===== src/rtl/uart_rx_if.sv =====
// Signal bundle between a serial line driver and the uart_rx receiver.
// rx_valid/frame_error are one-cycle strobes with no ready: the consumer must take rx_data in that cycle.
interface uart_rx_if;
    logic       rx_serial;
    logic [7:0] rx_data;
    logic       rx_valid;
    logic       frame_error;
    logic       rx_busy;
    logic [2:0] dbg_state;

    modport master (
        output rx_serial,
        input  rx_data, rx_valid, frame_error, rx_busy, dbg_state
    );

    modport slave (
        input  rx_serial,
        output rx_data, rx_valid, frame_error, rx_busy, dbg_state
    );
endinterface


===== src/rtl/uart_rx.sv =====
// 8N1 UART receiver: two-flop synchroniser, mid-bit sampling FSM, byte strobe or framing-error strobe.
// The FSM state is exported on bus.dbg_state for checkers.
module uart_rx #(
    parameter int CLKS_PER_BIT = 5208
) (
    input  logic     clk,
    input  logic     reset,
    uart_rx_if.slave bus
);
    localparam int HALF_BIT = CLKS_PER_BIT / 2;
    localparam int CNT_W    = $clog2(CLKS_PER_BIT);
    localparam logic [CNT_W-1:0] FULL_LAST = CNT_W'(CLKS_PER_BIT - 1);
    localparam logic [CNT_W-1:0] HALF_LAST = CNT_W'(HALF_BIT - 1);

    localparam logic [2:0] S_IDLE      = 3'd0;
    localparam logic [2:0] S_START     = 3'd1;
    localparam logic [2:0] S_DATA      = 3'd2;
    localparam logic [2:0] S_STOP      = 3'd3;
    localparam logic [2:0] S_WAIT_HIGH = 3'd4;

    logic             r_sync1;
    logic             r_sync2;
    logic [2:0]       r_state;
    logic [CNT_W-1:0] r_cnt;
    logic [2:0]       r_idx;
    logic [7:0]       r_shift;
    logic [7:0]       r_data;
    logic             r_valid;
    logic             r_ferr;

    logic w_rx_sync;
    logic w_half_done;
    logic w_bit_done;

    assign w_rx_sync   = r_sync2;
    assign w_half_done = (r_cnt == HALF_LAST);
    assign w_bit_done  = (r_cnt == FULL_LAST);

    // Synchroniser resets to the idle line level so release never looks like a start bit.
    always_ff @(posedge clk or negedge reset) begin
        if (!reset) begin
            r_sync1 <= 1'b1;
            r_sync2 <= 1'b1;
        end else begin
            r_sync1 <= bus.rx_serial;
            r_sync2 <= r_sync1;
        end
    end

    always_ff @(posedge clk or negedge reset) begin
        if (!reset) begin
            r_state <= S_IDLE;
            r_cnt   <= '0;
            r_idx   <= 3'd0;
            r_shift <= 8'h00;
            r_data  <= 8'h00;
            r_valid <= 1'b0;
            r_ferr  <= 1'b0;
        end else begin
            r_valid <= 1'b0;
            r_ferr  <= 1'b0;
            case (r_state)
                S_IDLE: begin
                    r_cnt <= '0;
                    if (!w_rx_sync) begin
                        r_idx   <= 3'd0;
                        r_state <= S_START;
                    end
                end
                S_START: begin
                    if (w_half_done) begin
                        r_cnt   <= '0;
                        r_state <= w_rx_sync ? S_IDLE : S_DATA;
                    end else begin
                        r_cnt <= r_cnt + 1'b1;
                    end
                end
                S_DATA: begin
                    if (w_bit_done) begin
                        r_cnt          <= '0;
                        r_shift[r_idx] <= w_rx_sync;
                        if (r_idx == 3'd7) begin
                            r_state <= S_STOP;
                        end else begin
                            r_idx <= r_idx + 3'd1;
                        end
                    end else begin
                        r_cnt <= r_cnt + 1'b1;
                    end
                end
                S_STOP: begin
                    // Leaving at mid-stop-bit leaves half a bit to catch an immediately following start.
                    if (w_bit_done) begin
                        r_cnt <= '0;
                        if (w_rx_sync) begin
                            r_data  <= r_shift;
                            r_valid <= 1'b1;
                            r_state <= S_IDLE;
                        end else begin
                            r_ferr  <= 1'b1;
                            r_state <= S_WAIT_HIGH;
                        end
                    end else begin
                        r_cnt <= r_cnt + 1'b1;
                    end
                end
                S_WAIT_HIGH: begin
                    r_cnt <= '0;
                    if (w_rx_sync) begin
                        r_state <= S_IDLE;
                    end
                end
                default: begin
                    r_cnt   <= '0;
                    r_state <= S_IDLE;
                end
            endcase
        end
    end

    assign bus.rx_data     = r_data;
    assign bus.rx_valid    = r_valid;
    assign bus.frame_error = r_ferr;
    assign bus.rx_busy     = (r_state != S_IDLE);
    assign bus.dbg_state   = r_state;
endmodule

===== src/flat_wrapper.sv =====
// flat-port wrapper written by rule: the top's interface ports become plain ports
module uart_rx_flat 
#(
    parameter int CLKS_PER_BIT = 5208
)
  (clk, reset, bus_rx_serial, bus_rx_data, bus_rx_valid, bus_frame_error, bus_rx_busy, bus_dbg_state);
  uart_rx_if bus_i ();
  input  logic clk;
  input  logic reset;
  input wire logic [$bits(bus_i.rx_serial)-1:0] bus_rx_serial;
  output wire logic [$bits(bus_i.rx_data)-1:0] bus_rx_data;
  output wire logic [$bits(bus_i.rx_valid)-1:0] bus_rx_valid;
  output wire logic [$bits(bus_i.frame_error)-1:0] bus_frame_error;
  output wire logic [$bits(bus_i.rx_busy)-1:0] bus_rx_busy;
  output wire logic [$bits(bus_i.dbg_state)-1:0] bus_dbg_state;
  assign bus_i.rx_serial = bus_rx_serial;
  assign bus_rx_data = bus_i.rx_data;
  assign bus_rx_valid = bus_i.rx_valid;
  assign bus_frame_error = bus_i.frame_error;
  assign bus_rx_busy = bus_i.rx_busy;
  assign bus_dbg_state = bus_i.dbg_state;
  uart_rx #(.CLKS_PER_BIT(CLKS_PER_BIT)) u_core (.clk(clk), .reset(reset), .bus(bus_i));
endmodule

===== config.mk =====
export PLATFORM = ihp-sg13g2
export DESIGN_NAME = uart_rx_flat
export DESIGN_NICKNAME = d
export VERILOG_FILES = /design/src/rtl/uart_rx_if.sv /design/src/rtl/uart_rx.sv /design/src/flat_wrapper.sv
export SDC_FILE = /design/constraint.sdc
export NUM_CORES = 1
export LEC_CHECK = 0
export ABC_AREA = 1
export BUFFER_PORTS_ARGS = -buffer_cell sg13g2_buf_2
export CELL_PAD_IN_SITES_DETAIL_PLACEMENT = 1
export CELL_PAD_IN_SITES_GLOBAL_PLACEMENT = 2
export CORE_UTILIZATION = 39
export DETAILED_ROUTE_END_ITERATION = 7
export PLACE_DENSITY = 0.91
export SLEW_MARGIN = 20
export SYNTH_ARGS = -nofsm -noshare
export SYNTH_HDL_FRONTEND = slang
export SYNTH_SLANG_ARGS = --single-unit

===== constraint.sdc =====
create_clock -name clk -period 1.4 [get_ports clk]
set_input_delay 0.07 -clock clk [delete_from_list [all_inputs] [get_ports clk]]
set_output_delay 0.07 -clock clk [all_outputs]
set_load 0.005 [all_outputs]

==> impl_metrics.toml, run 1 <==
[status]
outcome = "complete, no violations"

[floorplanning]
die-width_um = 127
tap_cells = 0
placementRows = 23
core-area_mm2 = 0.00793
die_height_um = 127
floorplan.initialDensity_pct = 41.2
dieArea_mm2 = 0.0160
top_level_ports = 17

[global_routing]
initial_antenna_violation_count = 0
globalRoute.totalOverflow = 0
globalRouteTotalUtil_pct = 5.31
first_pass_grt_wire_length_um = 9150
pin_count_of_the_biggest_net_entering_global_routing = 9
vias_in_the_first_global_route = 1576

[critical_path]
worst_ep_arrival_time_ns = 1.36
timing.critical_path.buf_inv = 2
cp_max_fo = 8
crit_chain = "nand3_1 > nor4_2 > nand2_2 > inv_2 > nand2_1 > buf_1 > mux2_1"
slowest_stage_cell_crit_path = "sg13g2_dfrbpq_1"
cp_data_required_time_ns = 1.51
cpLargestDelayFamily = "simple AND/OR/NAND/NOR gates"
crit_path_max_incr_delay_ns = 0.20
worst_setup_path_end_kind = "register"
timing.setup.critical_path_class = "reg2reg"
critPathLaunchType = "register"

[sta]
setup_repair_after_global_routing_missed_its_margin = "no"
pins_over_their_fanout_limit = 0
max_frequency_mhz = 798
period_minus_slack_ns = 1.25
fin_tns_setup_ns = 0
finalHoldViolCount = 0
finalSetupViolCount = 0
worst_pin_slew_ns = 0.287
fin_skew_ns = 0.00744
min_period_over_period_pct = 89.5
pins_over_slew_limit = 0
relSlewSlack_pct = 88.6

[cells_and_area]
final_layout_size_suffix_gt1_share_pct = 14.8
nets = 247
final_cell_mix = "39 x sg13g2_dfrbpq_1, 32 x sg13g2_inv_1, 30 x sg13g2_nand2_1"
finish.utilization_pct = 46.6
num_antenna_cells = 0
fill_cells = 563
syn2layout_area_growth_pct = 13.2
mostFrequentLayoutCell = "sg13g2_dfrbpq_1"

[route]
post-route-drc-count = 0
wl_per_cell_um = 23.0
drtAntennaViolNets = 0
detailedRoute.firstPassIterationCount = 4
drt-initial-drc-count = 54
postRouteWirelength_um = 5580
dr_total_vias = 1414
viasPerCell = 5.82

[placed_design]
port_buffers = 16
hpwlAfterDp_um = 4300
globalplace.congestion = 0.464

[synth]
yosys.area_share.xor_xnor_pct = 0
synth_comb_area_leader = "simple AND/OR/NAND/NOR gates"
yosys.area_share.simple_pct = 26.5
syn-mean-instance-area_um2 = 16.3
yosys-mux-area-fraction_pct = 3.33
synth_compound_gate_area_share_pct = 5.99
synth-seq-cells = 39
netlist_instances = 200
ys_types = 20
syn_area_mm2 = 0.00327
ys_seq_area_share_pct = 58.5
ys.warnings.count = 1
mappedNetlistNets = 203

[clock_network]
clock_sinks = 39
cts_root_buffer = "sg13g2_buf_4"
tritoncts = "done"
clock_transition_time_at_the_flip_flop_clock_pins_of_the_worst_setup_and_hold_paths_ns = 0.04
worst_skew_pair.late_latency_ns = 0.23
htree_levels = 3
clk_path_buf_depth = 2
numCtsBuffers = 9

[worst_hold_path]
worst_hold_path_type = "in2async"

[power_and_ir_drop]
power.leakage_uw = 0.254
power_density_mw_per_mm2 = 719
peakVddDrop_v = 0.0137

[run]
drv_cap = 0
[power breakdown]
part,switching [µW],internal [µW]
clock network,245,238
registers,60.7,1650
logic,314,149
[final timing paths]
| check | startpoint | end | slack (ns) | cells past startpoint |
|---|---|---|---|---|
| worst max-delay path | u_core.r_cnt[1]$_DFF_PN0_ | u_core.bus.rx_data[6]$_DFFE_PN0P_ | 0.15 | 7 |
| worst min-delay path | reset | u_core.r_sync1$_DFF_PN1_ | 0.07 | 1 |
| worst max register to register | u_core.r_cnt[1]$_DFF_PN0_ | u_core.bus.rx_data[6]$_DFFE_PN0P_ | 0.15 | 7 |
| worst min register to register | u_core.r_sync1$_DFF_PN1_ | u_core.r_sync2$_DFF_PN1_ | 0.20 | 0 |
| max in group asynchronous | reset | u_core.bus.rx_data[4]$_DFFE_PN0P_ | 0.91 | 3 |
| min in group clk | u_core.r_sync1$_DFF_PN1_ | u_core.r_sync2$_DFF_PN1_ | 0.20 | 0 |
[Yosys cell counts (all sizes together)]
cell type	instances	area share, %
a21oi	8	2.2
a22oi	3	1.0
buf	1	0.28
dfrbpq	39	58
inv	32	5.4
mux2	6	3.3
nand2	32	7.3
nand2b	1	0.28
nand3	13	3.6
nand4	2	0.67
nor2	27	6.0
nor2b	2	0.67
nor3	19	6.4
nor4	4	1.3
o21ai	10	2.8
or2	1	0.28
[routing by layer]
layer / vias up / global-route usage [%] / wire length [µm]
Metal5: - / 0 / 0
Metal4: 0 / 0 / 53
Metal3: 9 / 8.68 / 2570
Metal2: 631 / 13.1 / 2950
Metal1: 774 / - / -
[what timing repair did]
action,CTS,global route
setup endpoints to repair,0,18
gates resized for setup,0,1
setup buffers,0,1
hold buffers,1,0
endpoints found under the hold margin,1,0
[through the flow]
stage | instance area [µm²] | setup WS [ns] | total power, µW | hold WS [ns] | std cells
floorplan | 3270 | 0.257 | 2010 | 0.121 | 200
detailed placement | 3520 | 0.0667 | 2200 | 0.181 | 231
global route | 3700 | 0.00686 | 2810 | 0.0537 | 243
CTS | 3670 | 0.0568 | 2690 | 0.0656 | 242
finish | 3700 | 0.147 | 2660 | 0.0721 | 243
global placement | 3520 | 0.141 | 2190 | 0.178 | 231
[sequential cells by signal, indices dropped and copies added, names as in the netlist]
signal                  flops
u_core.bus.rx_valid         1
u_core.r_shift              8
u_core.r_sync2              1
u_core.bus.dbg_state        3
u_core.bus.rx_data          8
u_core.bus.frame_error      1
u_core.r_idx                3
u_core.r_sync1              1
u_core.r_cnt               13
[cell families (layout without fill, tap and decap cells)]
kind of cell           Yosys count  count (layout)
and+or+nand+nor                101             101
DFF                             39              39
buffers and inverters           33              76
AOI/OAI and AO/OA               21              21
muxes                            6               6
[cell type report]
class / count / area [µm²] / share of cell area (%)
flip-flops and latches: 39 / 1910 / 51.7
multi-input cells: 128 / 1180 / 32.0
repair buffers: 34 / 292 / 7.90
inverters: 32 / 176 / 4.76
clock buffers: 9 / 131 / 3.53
clock inverters: 1 / 5.44 / 0.147
(Power assumes the default switching activity.)
==> run 2: changes to the inputs <==
- ABC_AREA: 1 -> unset
- CORE_UTILIZATION: 39 -> 40
- PLACE_DENSITY: 0.91 -> 0.89
==> run 2 against run 1 <==
Worst setup slack lost 0.032 ns. Total power is 13% lower. Critical path depth down 2. Critical path type unchanged.
==> impl_metrics.toml, run 2 <==
[global_routing]
globalRouteTotalUtil_pct = 5.36
pin_count_of_the_biggest_net_entering_global_routing = 9
globalRoute.totalOverflow = 0
vias_in_the_first_global_route = 1536
initial_antenna_violation_count = 0
first_pass_grt_wire_length_um = 9430

[sta]
worst_pin_slew_ns = 0.333
min_period_over_period_pct = 91.8
fin_worst_hold_slack_ns = 0.0579
period_minus_slack_ns = 1.28
pins_over_their_fanout_limit = 0
finalHoldViolCount = 0
layout_setup_ws_ns = 0.115
relSlewSlack_pct = 86.7
max_frequency_mhz = 778
fin_tns_setup_ns = 0
pins_over_slew_limit = 0
finalSetupViolCount = 0
setup_repair_after_global_routing_missed_its_margin = "no"
fin_skew_ns = 0.00557

[clock_network]
worst_skew_pair.late_latency_ns = 0.23
clk_path_buf_depth = 2
htree_levels = 3
clock_sinks = 39
tritoncts = "done"
numCtsBuffers = 9
clock_transition_time_at_the_flip_flop_clock_pins_of_the_worst_setup_and_hold_paths_ns = 0.04
cts_root_buffer = "sg13g2_buf_4"

[synth]
ys_seq_area_share_pct = 56.4
synth-seq-cells = 39
ys.warnings.count = 1
netlist_instances = 178
post-synth-top-area-fraction_pct = 56.4
mappedNetlistNets = 181
post_synth_most_frequent_cells = "39 x sg13g2_dfrbpq_1, 18 x sg13g2_nor2_1, 16 x sg13g2_mux2_1"
syn_area_mm2 = 0.00339
yosysTopAreaCell = "sg13g2_dfrbpq_1"
dominantRegCellSynth = "sg13g2_dfrbpq_1"
syn-mean-instance-area_um2 = 19.0
ys_types = 29
synth.most_common_cell = "sg13g2_dfrbpq_1"
synth.area.top_cells = "sg13g2_dfrbpq_1 56%, sg13g2_mux2_1 8.6%, sg13g2_nor2_1 3.9%"

[floorplanning]
top_level_ports = 17
die-width_um = 127
core-area_mm2 = 0.00797
floorplan.initialDensity_pct = 42.5
dieArea_mm2 = 0.0161
tap_cells = 0
die_height_um = 127
placementRows = 23

[cells_and_area]
final_cell_count_no_fill = 219
num_antenna_cells = 0
final_cell_mix = "39 x sg13g2_dfrbpq_1, 18 x sg13g2_nor2_1, 18 x sg13g2_buf_1"
largest_register = "u_core.r_cnt"
syn2layout_area_growth_pct = 11.6
final_layout_size_suffix_gt1_share_pct = 15.1
largest_register_ffs = 13
nets = 223
mostFrequentLayoutCell = "sg13g2_dfrbpq_1"

[power_and_ir_drop]
power.leakage_uw = 0.258
power_density_mw_per_mm2 = 611
peakVddDrop_v = 0.00384

[critical_path]
worst_setup_path_end_kind = "register"
critical_path.reg2reg.endpoint = "u_core.r_shift[1]$_DFFE_PN0P_"
crit_chain = "nor2b_1 > and4_1 > nand4_1 > nor3_2 > mux2_1"
cpLargestDelayFamily = "simple AND/OR/NAND/NOR gates"
cp_max_fo = 5
critPathLaunchType = "register"
ff2ff_setup_slack_ns = 0.12
cp_data_required_time_ns = 1.51
timing.setup.critical_path_class = "reg2reg"
crit_path_max_incr_delay_ns = 0.25
timing.critical_path.buf_inv = 0
reg2reg_from = "u_core.r_cnt[10]$_DFF_PN0_"
reg2regPathDepth = 5
slowest_stage_cell_crit_path = "sg13g2_nand4_1"
worst_ep_arrival_time_ns = 1.39

[placed_design]
globalplace.congestion = 0.484
place.detailed.instances = 206
hpwlAfterDp_um = 4400
port_buffers = 16
dp_worst_setup_slack_ns = 0.0830

[route]
drt-initial-drc-count = 97
wl_per_cell_um = 25.6
postRouteWirelength_um = 5600
drtAntennaViolNets = 0
viasPerCell = 6.18
detailedRoute.firstPassIterationCount = 4
dr_total_vias = 1354
post-route-drc-count = 0

[run]
drv_cap = 0

[status]
outcome = "complete, no violations"

[worst_hold_path]
worst_hold_path_type = "in2async"
-- run 2: cell count changes in the layout (fill, tap and decap cells not counted), sizes merged, moves of 7 or more --
cell | previous run | this run
inv | 33 | 8
nand2 | 32 | 13
mux2 | 6 | 16
nor3 | 19 | 9
and2 | 0 | 7
nor2 | 27 | 20
o21ai | 10 | 3
-- run 2: metrics by stage --
step	util (%)	area (µm²)	power [µW]
final	47.4	3780	2310
after global routing	47.4	3780	2410
after CTS	47.1	3750	2330
after detailed placement	45.1	3600	1850
after global placement	45.1	3600	1840
after floorplan	-	3390	1760
-- run 2: how the worst max path moves through the flow --
stage	from	to	depth (start not counted)	slack, ns
final	u_core.r_cnt[10]$_DFF_PN0_	u_core.r_shift[1]$_DFFE_PN0P_	5	0.12
after global routing	u_core.r_cnt[10]$_DFF_PN0_	u_core.bus.rx_data[6]$_DFFE_PN0P_	6	0.01
after CTS	u_core.r_cnt[4]$_DFF_PN0_	u_core.bus.rx_data[6]$_DFFE_PN0P_	6	0.06
after detailed placement	u_core.r_cnt[4]$_DFF_PN0_	u_core.bus.rx_data[6]$_DFFE_PN0P_	6	0.08
after global placement	u_core.r_cnt[4]$_DFF_PN0_	u_core.r_shift[6]$_DFFE_PN0P_	5	0.12
after floorplan	u_core.r_cnt[10]$_DFF_PN0_	u_core.r_shift[0]$_DFFE_PN0P_	5	0.29
-- run 2: timing repair --
item                                    in CTS  in global routing
gates resized for setup                      0                  1
endpoints found under the setup margin       0                 16
hold buffers                                 1                  0
setup buffers                                0                  2
hold endpoints to repair                     1                  0
-- run 2: layout make-up --
type | instances | area [µm²]
clock buffer | 9 | 131
fill | 530 | 4190
timing repair buffer | 38 | 330
multi-input combinational | 125 | 1360
inverter | 7 | 38.1
clock inverter | 1 | 5.44
sequential | 39 | 1910
-- run 2: routing by layer --
layer	global-route usage (%)	up-vias	part of all wire [%]	wire (µm)
Metal3	8.65	12	45	2500
Metal4	0.177	0	1.3	75
Metal2	13.1	614	54	3030
Metal1	-	728	-	-
Metal5	0	-	0	0
-- run 2: power by group --
part | total [µW] | switching [µW] | internal (µW)
sequential | 1590 | 26.6 | 1560
clock | 481 | 244 | 237
combinational | 242 | 151 | 91.2
-- run 2: kinds of logic (layout without fill, tap and decap cells) --
logic type	count (synthesis)	in the layout	synth area share, %
and+or+nand+nor	85	85	22.9
DFF	39	39	56.4
muxes	16	16	8.57
buffers and inverters	14	55	3.32
AOI/OAI and AO/OA	13	13	4.07
xor gates and xnor gates	11	11	4.72
==> run 3: changes to the inputs <==
- ABC_AREA: unset -> 1
- CORE_UTILIZATION: 40 -> 35
- PLACE_DENSITY: 0.89 -> 0.86
- clock period: 1.4 -> 1.1 ns (I/O delays scaled with it)
==> run 3 against run 2 <==
The flow now finishes with violations (setup timing). Final cell count rose by 33%. Sequential share of layout area fell by 5.7 points. Sequential power rose by 36%. Critical path type unchanged. Largest cell class unchanged.
==> impl_metrics.toml, run 3 (synthesized netlist as in run 1, its figures left out) <==
[clock_network]
tritoncts = "done"
cts_root_buffer = "sg13g2_buf_4"
worst_skew_pair.late_latency_ns = 0.23
clock_sinks = 39
clk_path_buf_depth = 2
numCtsBuffers = 9
htree_levels = 3
clock_transition_time_at_the_flip_flop_clock_pins_of_the_worst_setup_and_hold_paths_ns = 0.05

[route]
viasPerCell = 5.30
wl_per_cell_um = 20.8
detailedRoute.firstPassIterationCount = 4
drtAntennaViolNets = 0
post-route-drc-count = 0
dr_total_vias = 1548
drt-initial-drc-count = 63
postRouteWirelength_um = 6070

[critical_path]
worst_ep_arrival_time_ns = 1.30
timing.setup.critical_path_class = "reg2reg"
cp_max_fo = 4
critical_path.reg2reg.endpoint = "u_core.r_idx[1]$_DFFE_PN0P_"
start_point_of_the_critical_path = "u_core.r_cnt[1]$_DFF_PN0_"
critPathLaunchType = "register"
endpoint = "u_core.r_idx[1]$_DFFE_PN0P_"
worst_setup_path_end_kind = "register"
reg2reg_from = "u_core.r_cnt[1]$_DFF_PN0_"
reg2regPathDepth = 8
ff2ff_setup_slack_ns = -0.1
cp_data_required_time_ns = 1.20

[cells_and_area]
mostFrequentLayoutCell = "sg13g2_buf_1"
finish.utilization_pct = 47.1
final_layout_size_suffix_gt1_share_pct = 28.1
num_antenna_cells = 0
final_cell_mix = "53 x sg13g2_buf_1, 35 x sg13g2_dfrbpq_1, 28 x sg13g2_inv_1"
largest_register = "u_core.r_cnt"
largest_register_ffs = 13
finished_layout_cell_area_mm2 = 0.00427
final_cell_count_no_fill = 292
syn2layout_area_growth_pct = 30.8
nets = 290

[power_and_ir_drop]
finalPower_uw = 3730
power_density_mw_per_mm2 = 874
power.leakage_uw = 0.289
switching_power_uw = 928
power_switching_share_pct = 24.9
internal_power_uw = 2800
sequentialPowerShare_pct = 57.9
clock_power_share_pct = 19.0
peakVddDrop_v = 0.00856
combinationalPowerShare_pct = 23.2

[sta]
finalSetupViolCount = 28
max_frequency_mhz = 833
fin_skew_ns = 0.0107
min_period_over_period_pct = 109
pins_over_slew_limit = 0
relSlewSlack_pct = 88.5
period_minus_slack_ns = 1.20
finalHoldViolCount = 0
pins_over_their_fanout_limit = 0
layout_setup_ws_ns = -0.100
worst_pin_slew_ns = 0.289
setup_repair_after_global_routing_missed_its_margin = "yes"

[status]
outcome = "finished with violations"
failed_checks = "setup timing"

[floorplanning]
die_height_um = 132
tap_cells = 0
placementRows = 25
top_level_ports = 17
die-width_um = 132
dieArea_mm2 = 0.0173
core-area_mm2 = 0.00907
floorplan.initialDensity_pct = 36.0

[placed_design]
globalplace.congestion = 0.454
place.detailed.instances = 264
hpwlAfterDp_um = 4540
port_buffers = 16
dpl-instance-area_mm2 = 0.00378

[global_routing]
initial_antenna_violation_count = 0
globalRouteTotalUtil_pct = 5.17
first_pass_grt_wire_length_um = 9870
pin_count_of_the_biggest_net_entering_global_routing = 9
globalRoute.totalOverflow = 0
vias_in_the_first_global_route = 1703

[worst_hold_path]
worst_hold_path_type = "in2async"

[run]
drv_cap = 0
-- run 3: final cells by class --
cell class,count,area [µm²]
timing repair buffer,77,675
clock inverter,1,5.44
fill,648,4800
inverter,32,191
multi-input combinational,128,1310
sequential,39,1920
clock buffer,15,174
-- run 3: stage by stage --
stage / hold slack [ns] / setup WS (ns) / TNS, ns
final: 0.0695 / -0.100 / -1.75
after global routing: 0.0480 / -0.228 / -5.62
after CTS: 0.0588 / -0.112 / -1.46
after detailed placement: 0.165 / -0.163 / -2.30
after global placement: 0.164 / -0.0967 / -0.996
after floorplan: 0.106 / -0.0424 / -0.296
-- run 3: timing repair --
item                       CTS  global route
hold endpoints to repair     1             0
pin swaps                   10            18
resized for setup           22            26
hold buffers                 1             0
setup buffers                8             5
setup endpoints to repair   30            36
-- run 3: critical path, stage by stage (launching register included) --
cell and delay [ns]:
sg13g2_dfrbpq_2 0.19, sg13g2_nand3_1 0.09, sg13g2_buf_1 0.09, sg13g2_nor4_2 0.13, sg13g2_nand2_2 0.12, sg13g2_a22oi_1 0.12
sg13g2_buf_2 0.13, sg13g2_nand3_1 0.10, sg13g2_a21oi_1 0.10
-- run 3: layer usage --
metal / track usage (%) / up-vias / wire, µm
Metal5: 0 / - / 0
Metal4: 0 / 0 / 13
Metal1: - / 866 / -
Metal2: 13.0 / 674 / 3450
Metal3: 8.27 / 8 / 2610
-- run 3: power by group through the flow --
stage / sequential (µW) / combinational, µW / clock (µW)
6_report: 2160 / 865 / 708
5_1_grt: 2170 / 979 / 793
4_1_cts: 2150 / 805 / 731
3_5_place_dp: 2180 / 719 / 0
3_3_place_gp: 2170 / 701 / 0
2_1_floorplan: 2210 / 357 / 0
-- run 3: worst min-delay path by stage --
stage                             start                                 to  cells past startpoint
after global placement    bus_rx_serial           u_core.r_sync1$_DFF_PN1_                      2
final                             reset  u_core.bus.rx_data[7]$_DFFE_PN0P_                      1
after floorplan           bus_rx_serial           u_core.r_sync1$_DFF_PN1_                      1
after global routing              reset      u_core.r_shift[7]$_DFFE_PN0P_                      1
after CTS                         reset  u_core.bus.rx_data[7]$_DFFE_PN0P_                      1
after detailed placement  bus_rx_serial           u_core.r_sync1$_DFF_PN1_                      2
